--- config.mk ---
export PLATFORM = asap7
export DESIGN_NAME = ex_stage_mc
export DESIGN_NICKNAME = d
export VERILOG_FILES = /design/src/rtl/ex_stage_mc.sv
export SDC_FILE = /design/constraint.sdc
export NUM_CORES = 1
export LEC_CHECK = 0
export BUFFER_PORTS_ARGS = -buffer_cell BUFx4_ASAP7_75t_R
export CAP_MARGIN = 20
export CORE_MARGIN = 3
export CORE_UTILIZATION = 40
export CORNER = TC
export DETAILED_ROUTE_END_ITERATION = 10
export GPL_TIMING_DRIVEN = 0
export PLACE_DENSITY = 0.65
export SLEW_MARGIN = 5
export SYNTH_ARGS = -nofsm -noshare
export SYNTH_HDL_FRONTEND = slang
export SYNTH_SLANG_ARGS = --single-unit
--- constraint.sdc ---
# times in ps, capacitances in fF
create_clock -name clk -period 820 [get_ports clk]
set_input_delay 82 -clock clk [delete_from_list [all_inputs] [get_ports clk]]
set_output_delay 82 -clock clk [all_outputs]
set_load 5 [all_outputs]
--- src/rtl/ex_stage_mc.sv ---
// Multi-cycle execute stage: ALU ops, iterative shift-add MUL, branch/jump targets, registered output slot.
// Optional build macro SAT_ARITH_EN: ADD/SUB (and the JR sum) saturate on signed overflow.
module ex_stage_mc #(
  parameter int WIDTH = 16,
  parameter int SHW   = $clog2(WIDTH)
) (
  input  logic             clk,
  input  logic             rst,
  input  logic             in_valid,
  output logic             in_ready,
  input  logic [3:0]       op,
  input  logic [WIDTH-1:0] pc,
  input  logic [WIDTH-1:0] src0,
  input  logic [WIDTH-1:0] reg2,
  input  logic [WIDTH-1:0] imm,
  input  logic             alu_src,
  input  logic [SHW-1:0]   shamt,
  input  logic [2:0]       flags_in,
  output logic             out_valid,
  input  logic             out_ready,
  output logic [WIDTH-1:0] result,
  output logic [2:0]       flags,
  output logic [WIDTH-1:0] target
);

  localparam logic [3:0] OP_SUB = 4'd1, OP_AND = 4'd2, OP_NOR = 4'd3, OP_SLL = 4'd4,
                         OP_SRL = 4'd5, OP_SRA = 4'd6, OP_MUL = 4'd7, OP_BR  = 4'd8,
                         OP_JR  = 4'd9;
  localparam logic [WIDTH-1:0] MAX_POS  = {1'b0, {(WIDTH-1){1'b1}}};
  localparam logic [WIDTH-1:0] MIN_NEG  = {1'b1, {(WIDTH-1){1'b0}}};
  localparam logic [SHW-1:0]   CNT_INIT = SHW'(WIDTH-1);

  typedef enum logic [1:0] {S_IDLE, S_RUN, S_DONE} state_t;

  state_t           r_state, w_nextState;
  logic             r_outValid;
  logic [WIDTH-1:0] r_result, r_target, r_mcand, r_prodHi, r_prodLo, r_mulTarget;
  logic [2:0]       r_flags;
  logic [SHW-1:0]   r_cnt;

  logic [WIDTH-1:0] w_src1, w_sum, w_diff, w_addRes, w_subRes, w_aluRes, w_pcTarget, w_aluTarget;
  logic             w_addOv, w_subOv, w_aluV, w_keepFlags;
  logic [2:0]       w_aluFlags;
  logic [WIDTH:0]   w_mulSum;
  logic             w_slotFree, w_accept, w_loadAlu, w_loadMul, w_startMul;

  assign w_src1     = alu_src ? reg2 : imm;
  assign w_sum      = src0 + w_src1;
  assign w_diff     = src0 - w_src1;
  assign w_addOv    = (src0[WIDTH-1] == w_src1[WIDTH-1]) && (w_sum[WIDTH-1] != src0[WIDTH-1]);
  assign w_subOv    = (src0[WIDTH-1] != w_src1[WIDTH-1]) && (w_diff[WIDTH-1] != src0[WIDTH-1]);
  assign w_pcTarget = pc + imm + WIDTH'(1);

`ifdef SAT_ARITH_EN
  // Overflow direction follows the sign of src0: a positive src0 can only overflow upward.
  assign w_addRes = w_addOv ? (src0[WIDTH-1] ? MIN_NEG : MAX_POS) : w_sum;
  assign w_subRes = w_subOv ? (src0[WIDTH-1] ? MIN_NEG : MAX_POS) : w_diff;
`else
  assign w_addRes = w_sum;
  assign w_subRes = w_diff;
`endif

  always_comb begin
    w_aluRes    = w_addRes;
    w_aluV      = w_addOv;
    w_keepFlags = 1'b0;
    case (op)
      OP_SUB: begin w_aluRes = w_subRes;              w_aluV = w_subOv;     end
      OP_AND: begin w_aluRes = src0 & w_src1;         w_aluV = flags_in[0]; end
      OP_NOR: begin w_aluRes = ~(src0 | w_src1);      w_aluV = flags_in[0]; end
      OP_SLL: begin w_aluRes = src0 << shamt;         w_aluV = flags_in[0]; end
      OP_SRL: begin w_aluRes = src0 >> shamt;         w_aluV = flags_in[0]; end
      OP_SRA: begin w_aluRes = $signed(src0) >>> shamt; w_aluV = flags_in[0]; end
      OP_BR:  begin w_aluRes = w_sum;                 w_keepFlags = 1'b1;   end
      OP_JR:  begin w_aluRes = w_addRes;              w_keepFlags = 1'b1;   end
      default: ;
    endcase
  end

  assign w_aluFlags  = w_keepFlags ? flags_in : {w_aluRes[WIDTH-1], ~|w_aluRes, w_aluV};
  assign w_aluTarget = (op == OP_JR) ? w_aluRes : w_pcTarget;

  assign w_mulSum   = {1'b0, r_prodHi} + (r_prodLo[0] ? {1'b0, r_mcand} : '0);
  assign w_slotFree = !r_outValid || out_ready;
  assign in_ready   = (r_state == S_IDLE) && w_slotFree;
  assign w_accept   = in_valid && in_ready;

  always_ff @(posedge clk or posedge rst) begin
    if (rst) r_state <= S_IDLE;
    else     r_state <= w_nextState;
  end

  always_comb begin
    w_nextState = r_state;
    w_loadAlu   = 1'b0;
    w_loadMul   = 1'b0;
    w_startMul  = 1'b0;
    case (r_state)
      S_IDLE: if (w_accept) begin
        if (op == OP_MUL) begin
          w_startMul  = 1'b1;
          w_nextState = S_RUN;
        end else begin
          w_loadAlu = 1'b1;
        end
      end
      S_RUN:  if (r_cnt == '0) w_nextState = S_DONE;
      S_DONE: if (w_slotFree) begin
        w_loadMul   = 1'b1;
        w_nextState = S_IDLE;
      end
      default: w_nextState = S_IDLE;
    endcase
  end

  // Product register {hi,lo} starts with the multiplier in lo and shifts right one bit per step.
  always_ff @(posedge clk or posedge rst) begin
    if (rst) begin
      r_mcand     <= '0;
      r_prodHi    <= '0;
      r_prodLo    <= '0;
      r_cnt       <= '0;
      r_mulTarget <= '0;
    end else if (w_startMul) begin
      r_mcand     <= src0;
      r_prodHi    <= '0;
      r_prodLo    <= w_src1;
      r_cnt       <= CNT_INIT;
      r_mulTarget <= w_pcTarget;
    end else if (r_state == S_RUN) begin
      r_prodHi <= w_mulSum[WIDTH:1];
      r_prodLo <= {w_mulSum[0], r_prodLo[WIDTH-1:1]};
      r_cnt    <= r_cnt - SHW'(1);
    end
  end

  always_ff @(posedge clk or posedge rst) begin
    if (rst) begin
      r_outValid <= 1'b0;
      r_result   <= '0;
      r_flags    <= '0;
      r_target   <= '0;
    end else if (w_loadAlu) begin
      r_outValid <= 1'b1;
      r_result   <= w_aluRes;
      r_flags    <= w_aluFlags;
      r_target   <= w_aluTarget;
    end else if (w_loadMul) begin
      r_outValid <= 1'b1;
      r_result   <= r_prodLo;
      r_flags    <= {r_prodLo[WIDTH-1], ~|r_prodLo, |r_prodHi};
      r_target   <= r_mulTarget;
    end else if (out_ready) begin
      r_outValid <= 1'b0;
    end
  end

  assign out_valid = r_outValid;
  assign result    = r_result;
  assign flags     = r_flags;
  assign target    = r_target;

endmodule
# Yosys cells after proc, flatten, opt, wreduce, memory -nomap -nowiden
# Cells that the tools add are included.
# classes
n_reduce_logical	19
magnitude_cmp	0
n_shift	3
div_mod_pow	0
mux	35
bitwise	3
n_eq_ne	19
add_sub_neg	6
multipliers	0
# op_table
cell	count
two-way mux 16 bit	11
one-hot mux 16 bit (6 select lines)	1
OR reduction 16 bit	3
adder 16 bit	2
adder 16 x 16 -> 17 bit	1
adder 16 x 1 -> 16 bit, second input constant	1
AND 16 bit	1
== test 4 x 3 -> 1 bit, second input constant	4
inverter 16 bit	1
OR 16 bit	1
<< shifter 16 x 4 -> 16 bit	1
>> shifter 16 x 4 -> 16 bit	1
>>> shifter 16 x 4 -> 16 bit	1
subtractor 16 bit	1
two-way mux 1 bit	12
two-way mux 3 bit	3
== test 4 x 2 -> 1 bit, second input constant	2
== test 4 bit, second input constant	2
two-way mux 2 bit	4
two-way mux 4 bit	2
inequality test 2 bit, second input constant	3
one-hot mux 2 bit (3 select lines)	1
OR reduction 5 bit	1
== test 4 x 1 -> 1 bit, second input constant	1
16 further kinds	24
# totals
ramBits	0
in_bits	80
output_inout_bits	37
memories	0
elab_cells	95
rom_bits	0
latchBits	0
ff_bits	106

# Depth between registers and ports, before layout
# Gate-level depths: netlist of the first run.
# depth
word_depth	8
ltp_mapped	25
mapped_depth_nobuf	23

# Worst setup path before layout of the first run
# No wires, ideal clock.
# synth_timing
kind	reg2reg
start	register r_prodLo[0]
end	register r_prodHi[15]
arrival_ps	726.6
t_required_ps	792.5
setup_ps	27.5
path_stages_with_launch	26
path_slack_ps	65.9
period_less_slack_ps	754.1
n_path_buf	3
cell_sequence	DFFASRHQNx1 > BUFx2 > BUFx2 > BUFx2 > NOR2x1 > FAx1 > MAJx2 > MAJx2 > MAJx2 > MAJx2 > OR2x2 > MAJx2 > OAI21x1 > FAx1 > INVx1 > FAx1 > OR2x2 > MAJx2 > OA21x2 > OR2x2 > AO21x1 > AO21x1 > OA21x2 > MAJx2 > MAJx2 > OAI22x1
# synth_via
elab_chain_cells	4
# synth_lines
item	line_no	text
start, declared	37	logic [WIDTH-1:0] r_result, r_target, r_mcand, r_prodHi, r_prodLo, r_mulTarget;
start signal, assigned	127	r_prodLo <= w_src1;
start signal, assigned	132	r_prodLo <= {w_mulSum[0], r_prodLo[WIDTH-1:1]};
two-way mux 16 bit	83	assign w_mulSum = {1'b0, r_prodHi} + (r_prodLo[0] ? {1'b0, r_mcand} : '0);
adder 16 x 16 -> 17 bit	83	
two-way mux 16 bit	130	end else if (r_state == S_RUN) begin
two-way mux 16 bit	124	end else if (w_startMul) begin
end signal, assigned	131	r_prodHi <= w_mulSum[WIDTH:1];
end, declared	37	
# Every way passes these cells. The select of a mux whose other input is x is not followed.
# A chain may end at the register's enable or synchronous reset.

# Worst setup path in the final report of the first run
# Ends and elaborated chain as after synthesis.

==> metrics.log, run 1 <==
INFO  metric setup_slack = 24.7 ps
INFO  metric n_antenna_cell = 0
INFO  metric cts_buffers = 9
INFO  metric yosys.cell_types.count = 52
INFO  metric grt_start_max_net_pins = 42
INFO  metric ys_seq_area_share = 24.6%
INFO  metric maxSlewViolCount = 0
INFO  metric ys_async_rst_share = 100%
INFO  metric place_congestion = 0.621
INFO  metric clock_latency = 72 ps
INFO  metric routed_wire_length_per_instance = 2.92 µm
INFO  metric design.core.area = 397 µm²
INFO  metric worstRegToRegCells = 25
INFO  metric clk_sinks = 106
INFO  metric drtAntennaViolNets = 0
INFO  metric critical_path_class = flip-flop to flip-flop
INFO  metric hold_class = input port to asynchronous set/reset pin
INFO  metric first_iter_violations = 391
INFO  metric synth_area = 163 µm²
INFO  metric synth-seq-cells = 106
INFO  metric finalSetupViolations = 0
INFO  metric timing.critical_path.arrival = 847 ps
INFO  metric synth_top_flop_cell = DFFASRHQNx1
INFO  metric io-pin-count = 117
INFO  metric final_layout_size_suffix_gt1_share = 42.4%
INFO  metric ctsHtreeMaxLevel = 3
INFO  metric post_synth_inst_count = 1336
INFO  metric globalRouteTotalUtil = 8.46%
INFO  metric cts-resized-gates = 0
INFO  metric setup_tns = 0 ps
INFO  metric tightestPinTransition = 123 ps
INFO  metric num_rows = 73
INFO  metric clock_slew_seen_by_the_registers_of_the_worst_setup_and_hold_paths = 34 ps
INFO  metric unrepaired_setup_endpoints_after_global_routing = no
INFO  metric syn_area_per_cell = 0.122 µm²
INFO  metric status = finished, final reports clean
INFO  metric floorplan.initialDensity = 41.1%
INFO  metric post_route_fraction_of_the_period_consumed_by_the_critical_path = 97.0%
INFO  metric count_of_final_hold_check_violations = 0
INFO  metric yosys_warnings = 1
INFO  metric crit_path_start_kind = flip-flop
INFO  metric first_global_vias = 12100
INFO  metric ctsHoldBuffers = 0
INFO  metric pwr_density_cell = 5210 mW/mm²
INFO  metric clock_skew_after_layout = 8.57 ps
INFO  metric rel_slew_slack = 61.6%
INFO  metric vdd_drop_max = 1.92 mV
INFO  metric routed-via-count = 13700
INFO  metric wire_length_of_the_first_global_routing_pass = 7230 µm
INFO  metric drt_total_wl = 4970 µm
INFO  metric pre_cts_ws = 18.0 ps
INFO  metric remaining_drc_errors = 0
INFO  metric die-height = 26.2 µm
INFO  metric achievable-frequency = 1260 MHz
INFO  metric area_growth = 13.5%
INFO  metric io_buffer_count = 99
INFO  metric final.fill_count = 2180
INFO  metric remaining_global_route_overflow = 0
INFO  metric die_x = 26.2 µm
INFO  metric drt_pass1_iterations = 4
INFO  metric worst_setup_path_end_kind = flip-flop
INFO  metric clock_root_buffer_master = BUFx4
INFO  metric static-leakage-power = 140 nW
INFO  metric final_util = 46.7%
INFO  metric cts_buffer_depth = 2
INFO  metric worstPathMaxFanout = 10
INFO  metric detail_route.vias_per_cell = 8.03
INFO  metric nNetsFinal = 1641
INFO  metric cts.repair_timing.setup_buffer_count = 0
INFO  metric hpwl = 4130 µm
INFO  metric cap_viol_max_count = 0
INFO  metric die_area = 687 µm²
INFO  metric tritoncts = built
INFO  metric critical_path_required = 871 ps
INFO  metric finalCriticalPeriod = 795 ps
==> placed cells by master, fill, tap and decap left out, types with 70 or more instances in the layout <==
cell type / synthesis / layout
NAND2x1: 81 / 81
AO21x1: 139 / 139
BUFx2: 86 / 85
TIEHIx1: 1 / 106
AND2x2: 80 / 80
INVx1: 127 / 126
BUFx4: 0 / 108
XNOR2x2: 70 / 70
DFFASRHQNx1: 106 / 106
OA211x2: 78 / 78
==> stage by stage <==
step | power, mW | cells | hold WS, ps | area [µm²]
global route | 0.999 | 1704 | 30.2 | 185
global placement | 0.875 | 1686 | 57.1 | 182
finish | 0.965 | 1704 | 31.7 | 185
CTS | 0.966 | 1704 | 31.1 | 185
detailed placement | 0.882 | 1688 | 58.2 | 183
floorplan | 0.754 | 1441 | 55.1 | 168
==> layer usage <==
metal | track usage [%] | wire length, µm
M6 | 0 | 0
M7 | 0 | 0
M4 | 3.00 | 691
M3 | 17.2 | 2370
M2 | 19.1 | 1760
M5 | 1.74 | 147
==> cells in the mapped netlist, drive strengths merged, types with 5 or more instances <==
master,instances,area (µm²)
INV,131,5.85
BUF,100,7.90
MAJ,43,5.64
NAND3,6,0.962
AOI21,40,4.67
OAI21,29,3.38
AND5,8,0.933
AO221,24,3.50
AO32,18,2.11
OR3,64,5.60
OR2,64,5.60
AND4,20,2.04
AND3,34,2.97
AO22,9,1.20
AOI221,8,1.63
OA21,60,6.12
OA211,78,9.10
DFFASRHQN,106,40.2
AOI211,9,1.57
FA,8,1.63
NOR2,49,4.34
OA22,5,0.729
AND2,83,7.44
XOR2,22,3.54
NAND2,82,7.23
OR4,8,0.816
XNOR2,70,11.2
AO21,140,12.3
==> final cells by class <==
cell class	count	area [µm²]	share of cell area, %
plain buffers	100	7.92	4.27
multi-input cells	998	109	59.0
tie cells	106	4.64	2.50
inverters	131	5.88	3.17
well taps	146	4.26	2.30
clock buffers	10	1.09	0.590
flip-flops and latches	106	40.2	21.7
clock inverters	6	1.08	0.582
repair buffers	101	11.0	5.92
==> logic make-up (layout without fill, tap and decap cells) <==
kind of cell | count (synthesis) | count (layout) | synth area share (%)
AOI/OAI and AO/OA | 434 | 434 | 30.0
adders and majority gates | 51 | 51 | 4.45
other | 1 | 106 | 0.0268
xor gates and xnor gates | 92 | 92 | 9.04
buffers and inverters | 231 | 348 | 8.42
DFF | 106 | 106 | 24.6
and+or+nand+nor | 421 | 421 | 23.4
==> worst max-delay path, stage by stage (launching register included) <==
cell and delay, ps:
DFFASRHQNx1 60, BUFx2 34, BUFx2 41, BUFx3 40, NOR2x1 22, FAx1 34
MAJx2 40, MAJx2 30, MAJx2 29, MAJx2 33, OR2x2 26, MAJx2 28
OAI21x1 18, FAx1 31, INVx1 21, FAx1 34, OR2x2 35, MAJx2 27
OA21x2 28, OR2x2 26, AO21x1 21, AO21x1 20, OA21x2 20, MAJx2 30
MAJx2 30, OAI22x1 14
==> flip-flops by register name (all words and copies together) (netlist names), 2 cells and up <==
name	flops
r_cnt	4
flags	3
r_mcand	16
target	16
r_mulTarget	16
r_prodLo	16
result	16
r_state	2
r_prodHi	16
==> worst paths after layout <==
check / to / start / slack, ps
max in group asynchronous: r_mulTarget[6]$_DFFE_PP0P_ / rst / 693
worst max-delay path: r_prodHi[15]$_DFFE_PP0P_ / r_prodLo[0]$_DFFE_PP0P_ / 25
worst min register to register: r_mulTarget[3]$_DFFE_PP0P_ / r_mulTarget[3]$_DFFE_PP0P_ / 57
worst max register to register: r_prodHi[15]$_DFFE_PP0P_ / r_prodLo[0]$_DFFE_PP0P_ / 25
min in group clk: r_mcand[0]$_DFFE_PP0P_ / src0[0] / 43
worst min-delay path: result[6]$_DFFE_PP0P_ / rst / 32
==> power breakdown <==
part	leakage (nW)	internal, mW	switching, mW
combinational	119	0.294	0.293
sequential	18.9	0.236	0.0529
clock	2.21	0.0295	0.0589
total	140	0.560	0.405
Note: power is estimated with default switching activity, not from simulation.
==> run 2, diff against run 1 <==
--- a/config.mk
+++ b/config.mk
@@ -12,7 +12,7 @@
 export CORNER = TC
 export DETAILED_ROUTE_END_ITERATION = 10
 export GPL_TIMING_DRIVEN = 0
-export PLACE_DENSITY = 0.65
+export PLACE_DENSITY = 0.64
 export SLEW_MARGIN = 5
 export SYNTH_ARGS = -nofsm -noshare
 export SYNTH_HDL_FRONTEND = slang
==> run 2 against run 1 <==
- fmax down 0.67%
- combinational power about the same
- via count up 0.83%
- flip-flop and latch count unchanged
- design area down 0.18%
- first-iteration DRC count up 15%
- core utilization down 0.084 points
- clock skew down 0.48 ps
- largest power group unchanged
- worst hold slack better by 5.9 ps
- global-route usage up 0.079 points
- register-to-register slack worse by 5 ps
==> metrics.log, run 2 (synthesis gave the netlist of run 1 again) <==
INFO  metric whs = 37.6 ps (+5.88 ps)
INFO  metric hold_class = input port to asynchronous set/reset pin
INFO  metric crit_path_start_kind = flip-flop
INFO  metric worstPathMaxFanout = 10 (unchanged)
INFO  metric die_x = 26.2 µm (unchanged)
INFO  metric share_seq_of_total_power = 29.9% (about the same)
INFO  metric final.fill_count = 2200 (+0.92%)
INFO  metric io-pin-count = 117 (unchanged)
INFO  metric clock_slew_seen_by_the_registers_of_the_worst_setup_and_hold_paths = 37 ps (+3 ps)
INFO  metric timing.critical_path.arrival = 853 ps (+6 ps)
INFO  metric routed-via-count = 13800 (+0.83%)
INFO  metric area_growth = 13.3%
INFO  metric critPathSlowestCell = DFFASRHQNx1
INFO  metric drt_total_wl = 5050 µm (+1.6%)
INFO  metric rel_slew_slack = 62.4% (+0.76 points)
INFO  metric worstReg2RegStart = r_prodLo[0]$_DFFE_PP0P_
INFO  metric achievable-frequency = 1250 MHz (-0.67%)
INFO  metric switching_share = 41.9% (about the same)
INFO  metric worstReg2RegEnd = r_prodHi[15]$_DFFE_PP0P_
INFO  metric detail_route.vias_per_cell = 8.10 (+0.83%)
INFO  metric tritoncts = built
INFO  metric routed_wire_length_per_instance = 2.96 µm (+1.6%)
INFO  metric cp_num_buf_inv = 4 (unchanged)
INFO  metric cts-resized-gates = 0 (unchanged)
INFO  metric gate_power_share = 60.9% (about the same)
INFO  metric mostFrequentLayoutCell = AO21x1
INFO  metric first_global_vias = 11900 (-1.6%)
INFO  metric worstRegToRegCells = 25 (unchanged)
INFO  metric place_congestion = 0.620 (-0.15%)
INFO  metric grt_start_max_net_pins = 44 (+4.8%)
INFO  metric hpwl = 4120 µm (-0.27%)
INFO  metric first_iter_violations = 449 (+15%)
INFO  metric critical_path_required = 872 ps (about the same)
INFO  metric tightestPinTransition = 120 ps (-2.42 ps)
INFO  metric maxSlewViolCount = 0 (unchanged)
INFO  metric final_cell_mix = AO21x1, INVx1, BUFx4, DFFASRHQNx1, TIEHIx1
INFO  metric critical_path_class = flip-flop to flip-flop
INFO  metric wire_length_of_the_first_global_routing_pass = 7230 µm (unchanged)
INFO  metric cts.repair_timing.setup_buffer_count = 0 (unchanged)
INFO  metric ctsHoldBuffers = 0 (unchanged)
INFO  metric cts_buffer_depth = 2 (unchanged)
INFO  metric num_rows = 73 (unchanged)
INFO  metric clock_root_buffer_master = BUFx4
INFO  metric critical-path-top-cell-by-count = MAJx2
INFO  metric unrepaired_setup_endpoints_after_global_routing = no
INFO  metric setup_slack = 19.3 ps (-5.38 ps)
INFO  metric setup_tns = 0 ps (unchanged)
INFO  metric finalCriticalPeriod = 801 ps (+5.38 ps)
INFO  metric pre_cts_ws = 10.6 ps (-7.40 ps)
INFO  metric m2_length = 1740 µm (-0.80%)
INFO  metric drtAntennaViolNets = 0 (unchanged)
INFO  metric design.core.area = 397 µm² (unchanged)
INFO  metric remaining_global_route_overflow = 0 (unchanged)
INFO  metric die_area = 687 µm² (unchanged)
INFO  metric worst_setup_path_end_kind = flip-flop
INFO  metric slowest_delay = 61 ps (about the same)
INFO  metric p_int = 561 µW (+0.15%)
INFO  metric clk_sinks = 106 (unchanged)
INFO  metric drt_pass1_iterations = 7 (+3)
INFO  metric n_antenna_cell = 0 (unchanged)
INFO  metric status = finished, final reports clean
INFO  metric pwr_density_cell = 5220 mW/mm² (+0.29%)
INFO  metric io_buffer_count = 99 (unchanged)
INFO  metric clock_latency = 73 ps (about the same)
INFO  metric finalSetupViolations = 0 (unchanged)
INFO  metric post_route_fraction_of_the_period_consumed_by_the_critical_path = 97.6% (+0.66 points)
INFO  metric clock_skew_after_layout = 8.09 ps (-0.478 ps)
INFO  metric ctsHtreeMaxLevel = 3 (unchanged)
INFO  metric final_layout_size_suffix_gt1_share = 42.4% (unchanged)
INFO  metric floorplan.initialDensity = 41.1% (unchanged)
INFO  metric vdd_drop_max = 2.07 mV (+7.8%)
INFO  metric route.m3.wl = 2390 µm (+0.76%)
INFO  metric die-height = 26.2 µm (unchanged)
INFO  metric r2r_slack = 19 ps (-5 ps)
INFO  metric totalPowerFinal = 966 µW (+0.11%)
INFO  metric count_of_final_hold_check_violations = 0 (unchanged)
INFO  metric cap_viol_max_count = 0 (unchanged)
INFO  metric power.clock.fraction = 9.2% (about the same)
INFO  metric remaining_drc_errors = 0 (unchanged)
INFO  metric cts_buffers = 9 (unchanged)
INFO  metric wl_m4 = 717 µm (+3.8%)
INFO  metric crit_family = adder cells
INFO  metric nNetsFinal = 1641 (unchanged)
INFO  metric globalRouteTotalUtil = 8.54% (+0.079 points)
INFO  metric static-leakage-power = 140 nW (-0.19%)
INFO  metric total_switching_power = 405 µW (about the same)
run 2: layout make-up:
type / count / area [µm²] / area share (%)
Clock buffer: 11 / 1.20 / 0.646
Tap cell: 146 / 4.26 / 2.30
Timing Repair Buffer: 101 / 10.9 / 5.87
Tie cell: 106 / 4.64 / 2.51
Buffer: 100 / 7.92 / 4.28
Clock inverter: 5 / 0.758 / 0.410
Multi-Input combinational cell: 998 / 109 / 59.1
Inverter: 131 / 5.88 / 3.18
Sequential cell: 106 / 40.2 / 21.7
run 2: how the worst max path moves through the flow:
stage	from	end	cells after the start
6_report	r_prodLo[0]$_DFFE_PP0P_	r_prodHi[15]$_DFFE_PP0P_	25
2_1_floorplan	r_prodLo[0]$_DFFE_PP0P_	r_prodHi[15]$_DFFE_PP0P_	25
5_1_grt	r_prodLo[0]$_DFFE_PP0P_	r_prodHi[15]$_DFFE_PP0P_	25
4_1_cts	r_prodLo[0]$_DFFE_PP0P_	r_prodHi[15]$_DFFE_PP0P_	25
3_5_place_dp	r_prodLo[0]$_DFFE_PP0P_	r_prodHi[15]$_DFFE_PP0P_	25
3_3_place_gp	r_prodLo[0]$_DFFE_PP0P_	r_prodHi[15]$_DFFE_PP0P_	25
run 2: worst reg2reg max path, delay by kind of cell (launching register included):
kind,cells,stage delay [ps]
and+or+nand+nor,4,112
adders and majority gates,11,350
AOI/OAI and AO/OA,6,120
DFF,1,61
buffers and inverters,4,141
run 2: metrics by stage:
step           area, µm²  util, %  std cells
2_1_floorplan        168        -       1441
3_3_place_gp         182     45.9       1686
5_1_grt              185     46.6       1704
3_5_place_dp         183     46.1       1688
4_1_cts              185     46.6       1704
6_report             185     46.6       1704
run 2: power groups by stage:
stage / clock network [mW] / logic [mW] / registers, mW
after detailed placement: 0 / 0.588 / 0.293
after CTS: 0.0884 / 0.589 / 0.288
after global routing: 0.0929 / 0.613 / 0.293
final: 0.0888 / 0.588 / 0.289
after floorplan: 0 / 0.471 / 0.283
after global placement: 0 / 0.583 / 0.294
run 2: routing by layer:
layer | vias up | GRT usage [%] | part of all wire [%]
M2 | 7596 | 18.9 | 34
M7 | - | 0 | 0
M5 | 4 | 2.18 | 3.9
M6 | 0 | 0 | 0.059
M4 | 132 | 3.54 | 14
M1 | 4980 | - | -
M3 | 1087 | 16.9 | 47
==> run 3, diff against run 2 <==
--- a/config.mk
+++ b/config.mk
@@ -7,12 +7,14 @@
 export LEC_CHECK = 0
 export BUFFER_PORTS_ARGS = -buffer_cell BUFx4_ASAP7_75t_R
 export CAP_MARGIN = 20
+export CELL_PAD_IN_SITES_DETAIL_PLACEMENT = 0
+export CELL_PAD_IN_SITES_GLOBAL_PLACEMENT = 1
 export CORE_MARGIN = 3
 export CORE_UTILIZATION = 40
 export CORNER = TC
 export DETAILED_ROUTE_END_ITERATION = 10
 export GPL_TIMING_DRIVEN = 0
-export PLACE_DENSITY = 0.64
+export PLACE_DENSITY = 0.77
 export SLEW_MARGIN = 5
 export SYNTH_ARGS = -nofsm -noshare
 export SYNTH_HDL_FRONTEND = slang
==> run 3 against run 2 <==
- clock-buffer cell count did not move
- design area did not move
- fmax rose by 0.93%
- sequential share of layout area did not move
- clock power barely moved
- total power barely moved
- die area did not move
- wire length rose by 1.2%
- highest routed layer is now M7
- non-clock buffer count did not move
==> metrics.log, run 3 (synthesis gave the netlist of run 1 again) <==
INFO  metric status = finished, final reports clean
INFO  metric io-pin-count = 117 (unchanged)
INFO  metric drtAntennaViolNets = 0 (unchanged)
INFO  metric design.core.area = 397 µm² (unchanged)
INFO  metric p_int = 561 µW (about the same)
INFO  metric routed-via-count = 13800 (+0.051%)
INFO  metric n_antenna_cell = 0 (unchanged)
INFO  metric tritoncts = built
INFO  metric detail_route.vias_per_cell = 8.10 (about the same)
INFO  metric seqCellArea = 40.2 µm² (unchanged)
INFO  metric static-leakage-power = 140 nW (about the same)
INFO  metric die-height = 26.2 µm (unchanged)
INFO  metric globalRouteTotalUtil = 8.76% (+0.23 points)
INFO  metric critical_path_required = 871 ps (-2 ps)
INFO  metric drt_pass1_iterations = 4 (-3)
INFO  metric drt_total_wl = 5110 µm (+1.2%)
INFO  metric final_util = 46.6% (unchanged)
INFO  metric hold_class = input port to asynchronous set/reset pin
INFO  metric vdd_drop_max = 2.07 mV (+0.27%)
INFO  metric clock_root_buffer_master = BUFx4
INFO  metric postPlaceCellArea = 183 µm² (unchanged)
INFO  metric nNetsFinal = 1641 (unchanged)
INFO  metric finalCriticalPeriod = 793 ps (-7.40 ps)
INFO  metric remaining_drc_errors = 0 (unchanged)
INFO  metric floorplan.initialDensity = 41.1% (unchanged)
INFO  metric finish.cell_count_without_fillers = 1704 (unchanged)
INFO  metric die_x = 26.2 µm (unchanged)
INFO  metric ctsHtreeMaxLevel = 3 (unchanged)
INFO  metric maxSlewViolCount = 0 (unchanged)
INFO  metric setup_slack = 26.7 ps (+7.40 ps)
INFO  metric final.fill_count = 2200 (unchanged)
INFO  metric remaining_global_route_overflow = 0 (unchanged)
INFO  metric power.clock.fraction = 9.2% (about the same)
INFO  metric cts_buffer_depth = 2 (unchanged)
INFO  metric total_switching_power = 404 µW (-0.16%)
INFO  metric finalSetupViolations = 0 (unchanged)
INFO  metric multiInputGateArea = 109 µm² (unchanged)
INFO  metric switching_share = 41.9% (about the same)
INFO  metric num_rows = 73 (unchanged)
INFO  metric clock_skew_after_layout = 7.63 ps (-0.464 ps)
INFO  metric routed_wire_length_per_instance = 3.00 µm (+1.2%)
INFO  metric critical_path_class = flip-flop to flip-flop
INFO  metric area_growth = 13.3% (unchanged)
INFO  metric clock_latency = 72 ps (about the same)
INFO  metric share_seq_of_total_power = 29.9% (about the same)
INFO  metric first_global_vias = 12000 (+1.2%)
INFO  metric cap_viol_max_count = 0 (unchanged)
INFO  metric clock_slew_seen_by_the_registers_of_the_worst_setup_and_hold_paths = 34 ps (-3 ps)
INFO  metric rel_slew_slack = 64.7% (+2.3 points)
INFO  metric timing.critical_path.arrival = 844 ps (-9 ps)
INFO  metric wire_length_of_the_first_global_routing_pass = 7420 µm (+2.7%)
INFO  metric hpwl = 4230 µm (+2.7%)
INFO  metric unrepaired_setup_endpoints_after_global_routing = no
INFO  metric setup_tns = 0 ps (unchanged)
INFO  metric gate_power_share = 60.9% (about the same)
INFO  metric mostFrequentLayoutCell = AO21x1
INFO  metric grt_start_max_net_pins = 42 (-4.5%)
INFO  metric worst_setup_path_end_kind = flip-flop
INFO  metric place_congestion = 0.616 (-0.60%)
INFO  metric count_of_final_hold_check_violations = 0 (unchanged)
INFO  metric post_route_fraction_of_the_period_consumed_by_the_critical_path = 96.7% (-0.90 points)
INFO  metric tightestPinTransition = 113 ps (-7.32 ps)
INFO  metric io_buffer_count = 99 (unchanged)
INFO  metric whs = 29.9 ps (-7.69 ps)
INFO  metric die_area = 687 µm² (unchanged)
INFO  metric crit_path_start_kind = flip-flop
INFO  metric achievable-frequency = 1260 MHz (+0.93%)
INFO  metric r2r_slack = 27 ps (+7 ps)
INFO  metric pre_cts_ws = 11.8 ps (+1.23 ps)
INFO  metric final_layout_size_suffix_gt1_share = 42.4% (unchanged)
INFO  metric cts.repair_timing.setup_buffer_count = 0 (unchanged)
INFO  metric final_cell_area = 185 µm² (unchanged)
INFO  metric final_cell_mix = AO21x1, INVx1, BUFx4, DFFASRHQNx1, TIEHIx1
INFO  metric cts_buffers = 9 (unchanged)
INFO  metric first_iter_violations = 404 (-10%)
INFO  metric placed_cells = 1688 (unchanged)
INFO  metric ctsHoldBuffers = 0 (unchanged)
INFO  metric pwr_density_cell = 5220 mW/mm² (about the same)
INFO  metric totalPowerFinal = 965 µW (about the same)
INFO  metric worstPathMaxFanout = 10 (unchanged)
INFO  metric clk_sinks = 106 (unchanged)
==> run 3: path summary, 6_finish.rpt <==
kind	startpoint	end	cells after the start
max	r_prodLo[0]$_DFFE_PP0P_	r_prodHi[15]$_DFFE_PP0P_	25
min	rst	flags[2]$_DFFE_PP0P_	2
max reg2reg	r_prodLo[0]$_DFFE_PP0P_	r_prodHi[15]$_DFFE_PP0P_	25
min in group clk	src0[0]	r_mcand[0]$_DFFE_PP0P_	2
max in group asynchronous	rst	r_prodHi[2]$_DFFE_PP0P_	3
min reg2reg	r_mulTarget[1]$_DFFE_PP0P_	r_mulTarget[1]$_DFFE_PP0P_	1
==> run 3: critical path: stages, from the launching register on <==
cell         delay (ps)
DFFASRHQNx1          60
BUFx2                34
BUFx3                36
BUFx3                36
NOR2x1               23
FAx1                 34
MAJx2                40
MAJx2                30
MAJx2                29
MAJx2                33
OR2x2                26
MAJx2                28
OAI21x1              18
FAx1                 32
INVx1                21
FAx1                 34
OR2x2                35
MAJx2                27
OA21x2               27
OR2x2                25
AO21x1               20
AO21x1               20
OA21x2               20
MAJx2                30
MAJx2                30
OAI22x1              14
==> run 3: area by class of cell <==
cell class / instances / area share [%]
Inverter: 131 / 3.18
Clock buffer: 11 / 0.646
Clock inverter: 5 / 0.402
Tap cell: 146 / 2.30
Sequential cell: 106 / 21.7
Multi-Input combinational cell: 998 / 59.1
Buffer: 100 / 4.29
Tie cell: 106 / 2.51
Timing Repair Buffer: 101 / 5.87
==> run 3: timing repair <==
| item | CTS | global route |
|---|---|---|
| hold endpoints to repair | 0 | 0 |
| setup endpoints to repair | 0 | 1 |
| resized for setup | 0 | 2 |
==> run 3: metal layers <==
| metal | global-route usage, % | routed length, µm |
|---|---|---|
| M6 | 0 | 3 |
| M4 | 3.55 | 713 |
| M3 | 17.3 | 2400 |
| M5 | 1.71 | 151 |
| M2 | 20.0 | 1840 |
| M7 | 0 | 3 |
==> run 3: power by group through the flow <==
stage / Combinational (mW) / Sequential, mW / Clock, mW
2_1_floorplan: 0.471 / 0.283 / 0
4_1_cts: 0.589 / 0.288 / 0.0880
3_3_place_gp: 0.583 / 0.293 / 0
3_5_place_dp: 0.589 / 0.293 / 0
5_1_grt: 0.614 / 0.293 / 0.0929
6_report: 0.588 / 0.289 / 0.0888
